==> config.mk <==
export PLATFORM = asap7
export DESIGN_NAME = ifetch
export DESIGN_NICKNAME = d
export VERILOG_FILES = /design/src/rtl/ifetch.sv
export SDC_FILE = /design/constraint.sdc
export NUM_CORES = 1
export LEC_CHECK = 0
export BUFFER_PORTS_ARGS = -buffer_cell BUFx3_ASAP7_75t_R
export CORE_ASPECT_RATIO = 1.5
export CORE_UTILIZATION = 50
export CORNER = BC
export CTS_BUF_LIST = BUFx8_ASAP7_75t_R BUFx16f_ASAP7_75t_R
export DETAILED_ROUTE_END_ITERATION = 6
export GPL_TIMING_DRIVEN = 0
export PLACE_DENSITY = 0.8
export SYNTH_ARGS = -nofsm -noshare
export SYNTH_HDL_FRONTEND = slang
export SYNTH_SLANG_ARGS = --single-unit
==> constraint.sdc <==
# times in ps, capacitances in fF
create_clock -name CLK -period 300 [get_ports CLK]
set_input_delay 45 -clock CLK [delete_from_list [all_inputs] [get_ports CLK]]
set_output_delay 45 -clock CLK [all_outputs]
set_load 1 [all_outputs]
==> src/rtl/ifetch.sv <==
// rtl/ifetch.sv - instruction fetch engine: PC sequencing, memory handshake and issue to decode
// Optional feature macro: IFETCH_HALT_EN (opcode 4'hF stops fetching until reset).
module ifetch (
  input  logic        CLK,
  input  logic        RST,
  output logic [7:0]  IMEM_ADDR,
  output logic        IMEM_REQ,
  input  logic        IMEM_ACK,
  input  logic [15:0] IMEM_DATA,
  output logic [15:0] INSTR,
  output logic [3:0]  OP,
  output logic        IVALID,
  input  logic        ISTALL,
  input  logic        JUMP,
  input  logic        BRANCH,
  input  logic [7:0]  TARGET,
  input  logic [7:0]  OFFSET,
  output logic [7:0]  PC,
  output logic        HALTED
);

  typedef enum logic [1:0] {
    IDLE  = 2'd0,
    FETCH = 2'd1,
    ISSUE = 2'd2
`ifdef IFETCH_HALT_EN
    , HALT = 2'd3
`endif
  } state_t;

  state_t      state, state_nxt;
  logic [7:0]  pc_q, pc_nxt, pc_seq;
  logic [15:0] instr_q, instr_nxt;
  logic        consume;

  assign consume = (state == ISSUE) && !ISTALL;
  assign pc_seq  = pc_q + 8'd1;

  always_ff @(posedge CLK) begin
    if (RST) begin
      state   <= IDLE;
      pc_q    <= 8'h00;
      instr_q <= 16'h0000;
    end else begin
      state   <= state_nxt;
      pc_q    <= pc_nxt;
      instr_q <= instr_nxt;
    end
  end

  always_comb begin
    state_nxt = state;
    pc_nxt    = pc_q;
    instr_nxt = instr_q;
    case (state)
      IDLE: state_nxt = FETCH;
      FETCH: begin
        if (IMEM_ACK) begin
          instr_nxt = IMEM_DATA;
          state_nxt = ISSUE;
        end
      end
      ISSUE: begin
        if (consume) begin
          state_nxt = FETCH;
          // Branch offset is 8-bit two's complement, so plain 8-bit add wraps correctly.
          if (JUMP)        pc_nxt = TARGET;
          else if (BRANCH) pc_nxt = pc_seq + OFFSET;
          else             pc_nxt = pc_seq;
`ifdef IFETCH_HALT_EN
          if (instr_q[15:12] == 4'hF) begin
            state_nxt = HALT;
            pc_nxt    = pc_q;
          end
`endif
        end
      end
`ifdef IFETCH_HALT_EN
      HALT: state_nxt = HALT;
`endif
      default: state_nxt = IDLE;
    endcase
  end

  assign IMEM_ADDR = pc_q;
  assign IMEM_REQ  = (state == FETCH);
  assign IVALID    = (state == ISSUE);
  assign INSTR     = instr_q;
  assign OP        = instr_q[15:12];
  assign PC        = pc_q;
`ifdef IFETCH_HALT_EN
  assign HALTED    = (state == HALT);
`else
  assign HALTED    = 1'b0;
`endif

endmodule
==> results.tsv <==
stage	metric	value	unit
synth	Yosys top cell by area	DFFHQNx1	
critical_path	critical path type	flop to flop	
synth	main combinational cell family by area after synthesis	compound AO/OA/AOI/OAI gates	
job	MaxCap Viol Count	0	
power	Pwr Total	0.354	mW
power	Clock Power Share	0.286	
clock_network	CTS tree	done	
synth	simple-gate area share of the yosys netlist	0.234	
place	dpl ws	1.52	ps
place	placed cells	392	
final_layout	Antenna Cells	0	
hold_path	Hold Crit Class	input pin to flop	
synth	Synth warnings	1	
critical_path	setup slack, reg-to-reg	17	ps
sta	Slew HR	0.812	
sta	Tmin final	283	ps
sta	crit share post-route	0.945	
critical_path	Setup crit start kind	flop	
synth	Adder-Cell Fraction of Synth Area	0.0140	
global_routing	first-pass GRT wire length	965	um
detailed_routing	Vias/cell	6.02	
sta	unrepaired setup endpoints after global routing	false	
clock_network	maximum buffer depth of the clock tree	2	
synth	fraction of synthesized cell area in xor and xnor cells	0.0561	
global_routing	GRT Total Usage	0.0788	
global_routing	pin count of the biggest net entering global routing	15	
place	Post-DP HPWL	494	um
clock_network	cts bufs inserted	3	
power	Peak VDD IR	3.04	mV
critical_path	worst path required time	333	ps
clock_network	H-tree depth	1	
clock_network	# hold bufs at CTS	0	
clock_network	total clock sinks	26	
critical_path	Worst setup EP type	flop	
sta	Fmax	3.53	GHz
sta	Final Hold Viols	0	
power	Leak Pwr	26.1	nW
final_layout	share of cells above drive strength 1	0.486	
final_layout	FF+latch area	7.58	sq um
clock_network	PostCTS Resize Cnt	0	
power	P_sw	0.0909	mW
synth	Compound-Gate Fraction of Synth Area	0.289	
final_layout	Finished Layout Cells	397	
synth	ranking of synthesized cells by area	DFFHQNx1 26%, OA211x2 11%, BUFx2 6.5%	
floorplanning	Die Height	11.3	um
sta	Slew @ Worst Pin	60.2	ps
power	Cell Int Power	0.263	mW
sta	Final setup viols	0	
floorplanning	IO Pins	77	
floorplanning	die area	93.3	sq um
synth	Synth Cell Area	29.1	sq um
clock_network	Post-CTS Setup Inserts	0	
power	switching share of power	0.257	
critical_path	worst-path maximum fanout	10	
synth	syn_nets	293	
floorplanning	chip width	8.23	um
final_layout	Area Growth Syn to Fin	30.9	%
synth	Syn Inst Count	253	
synth	mean post-synth cell area	0.115	sq um
global_routing	vias in the first global route	2314	
synth	#FFs+latches synth	26	
sta	final setup margin	16.6	ps
power	pwr/cell area	9300	mW/mm^2
detailed_routing	TritonRoute pass-1 iters	4	
detailed_routing	DRC	0	
detailed_routing	Antenna Nets Post-Route	0	
sta	worst clock skew	1.18	ps
power	logic gate share of total power	0.306	
final_layout	Nets	370	
clock_network	root buf cell	BUFx8	
final_layout	commonest non-fill, non-tap cell in the layout	BUFx3	
detailed_routing	via count	2388	
final_layout	multi-input logic area	17.2	sq um
detailed_routing	DRT iter0 DRCs	45	
final_layout	FILL cells	336	
place	Port Buffers	71	
final_layout	commonest cells after routing, fill and taps aside	72 x BUFx3, 40 x INVx1, 27 x OA211x2	
global_routing	GRT overflow	0	
power	sequential power share	0.408	
floorplanning	Core ar.	56.5	sq um
outcome	outcome	complete, no violations	
floorplanning	# rows	34	
detailed_routing	average wire per standard cell	1.50	um
synth	sequential share of the synthesized area	0.261	
place	gpl congestion	0.507	
critical_path	critical path data arrival time	316	ps
sta	Final Max Tran Viols	0	
sta	setup TNS	0	ps
floorplanning	starting density of the core	0.515	
clock_network	worst skew pair latency	35	ps
detailed_routing	Routed WL	594	um
synth	top-area cell type share of the netlist area	0.261	
clock_network	clk slew on worst S/H paths	13	ps
synth	Synth cell types	31	
## power by group through the flow
stage	combinational, mW	sequential, mW	clock (mW)
final	0.108	0.144	0.101
after detailed placement	0.108	0.149	0
after global routing	0.114	0.145	0.105
after CTS	0.109	0.144	0.103
after floorplan	0.0729	0.148	0
after global placement	0.107	0.148	0
## kinds of logic after synthesis
group                    Yosys count
AO/OA/AOI/OAI                     72
XOR/XNOR                          10
adder cells (fa/ha/maj)            2
buffers and inverters             70
flip-flops                        26
other                              1
AND/OR/NAND/NOR                   72
## metrics by stage
stage / util / hold slack [ps] / cell area (sq um)
after detailed placement: 0.660 / 51.3 / 37.3
after global placement: 0.660 / 50.8 / 37.3
after floorplan: - / 49.1 / 29.1
final: 0.674 / 25.5 / 38.1
after CTS: 0.672 / 25.1 / 38.0
after global routing: 0.674 / 26.0 / 38.1
## worst max-delay path, cell delays in order, from the launching register on
cell,delay [ps]
DFFHQNx1,40
BUFx6f,18
XOR2x2,29
FAx1,28
FAx1,28
INVx1,10
AOI221x1,15
AOI221x1,16
OR4x1,33
AND4x1,16
OR4x1,25
AO32x1,21
## synth_stat cells
cell type	count
OAI22x1	1
OR4x1	5
OR2x2	6
AO21x1	21
AO32x1	2
NOR2x1	7
AND4x1	5
OA21x2	4
AOI221x1	2
OR5x1	2
OR3x1	13
BUFx2	26
XOR2x2	3
AO22x1	1
TIELOx1	1
AND2x2	8
XNOR2x2	5
AOI211x1	5
BUFx6f	4
INVx1	40
AND3x1	6
FAx1	2
OA31x2	1
DFFHQNx1	26
OA211x2	27
NAND2x1	16
AOI21x1	3
NOR3x1	4
AO221x1	2
XNOR2x1	2
OAI21x1	3
## sequential cells by signal, indices dropped and copies added (netlist names)
signal,count
IMEM_ADDR,8
state,2
INSTR,16
## worst paths after layout
check                                  start      endpoint  depth (start not counted)
worst max-delay path            IMEM_ADDR[0]  IMEM_ADDR[7]                         11
worst min-delay path                     RST      state[1]                          2
worst max register to register  IMEM_ADDR[0]  IMEM_ADDR[7]                         11
worst min register to register      state[1]      state[1]                          2
## final cells by class
cell class                      count  share of cell area
Buffer                             30              0.0651
Clock buffer                        4              0.0184
Inverter                           40              0.0460
Multi-Input combinational cell    156               0.453
Sequential cell                    26               0.199
Tap cell                           68              0.0521
Tie cell                            1             0.00115
Timing Repair Buffer               72               0.165
## routing by layer
metal	global-route usage	share of wire	wire (um)	vias up
M6	0	0	0	0
M3	0.170	0.49	294	116
M5	0.0365	0.062	37	0
M2	0.160	0.37	220	1237
M7	0	0	0	-
M1	-	-	-	999
M4	0.0161	0.071	42	36
Power figures use the tool's default switching activity.
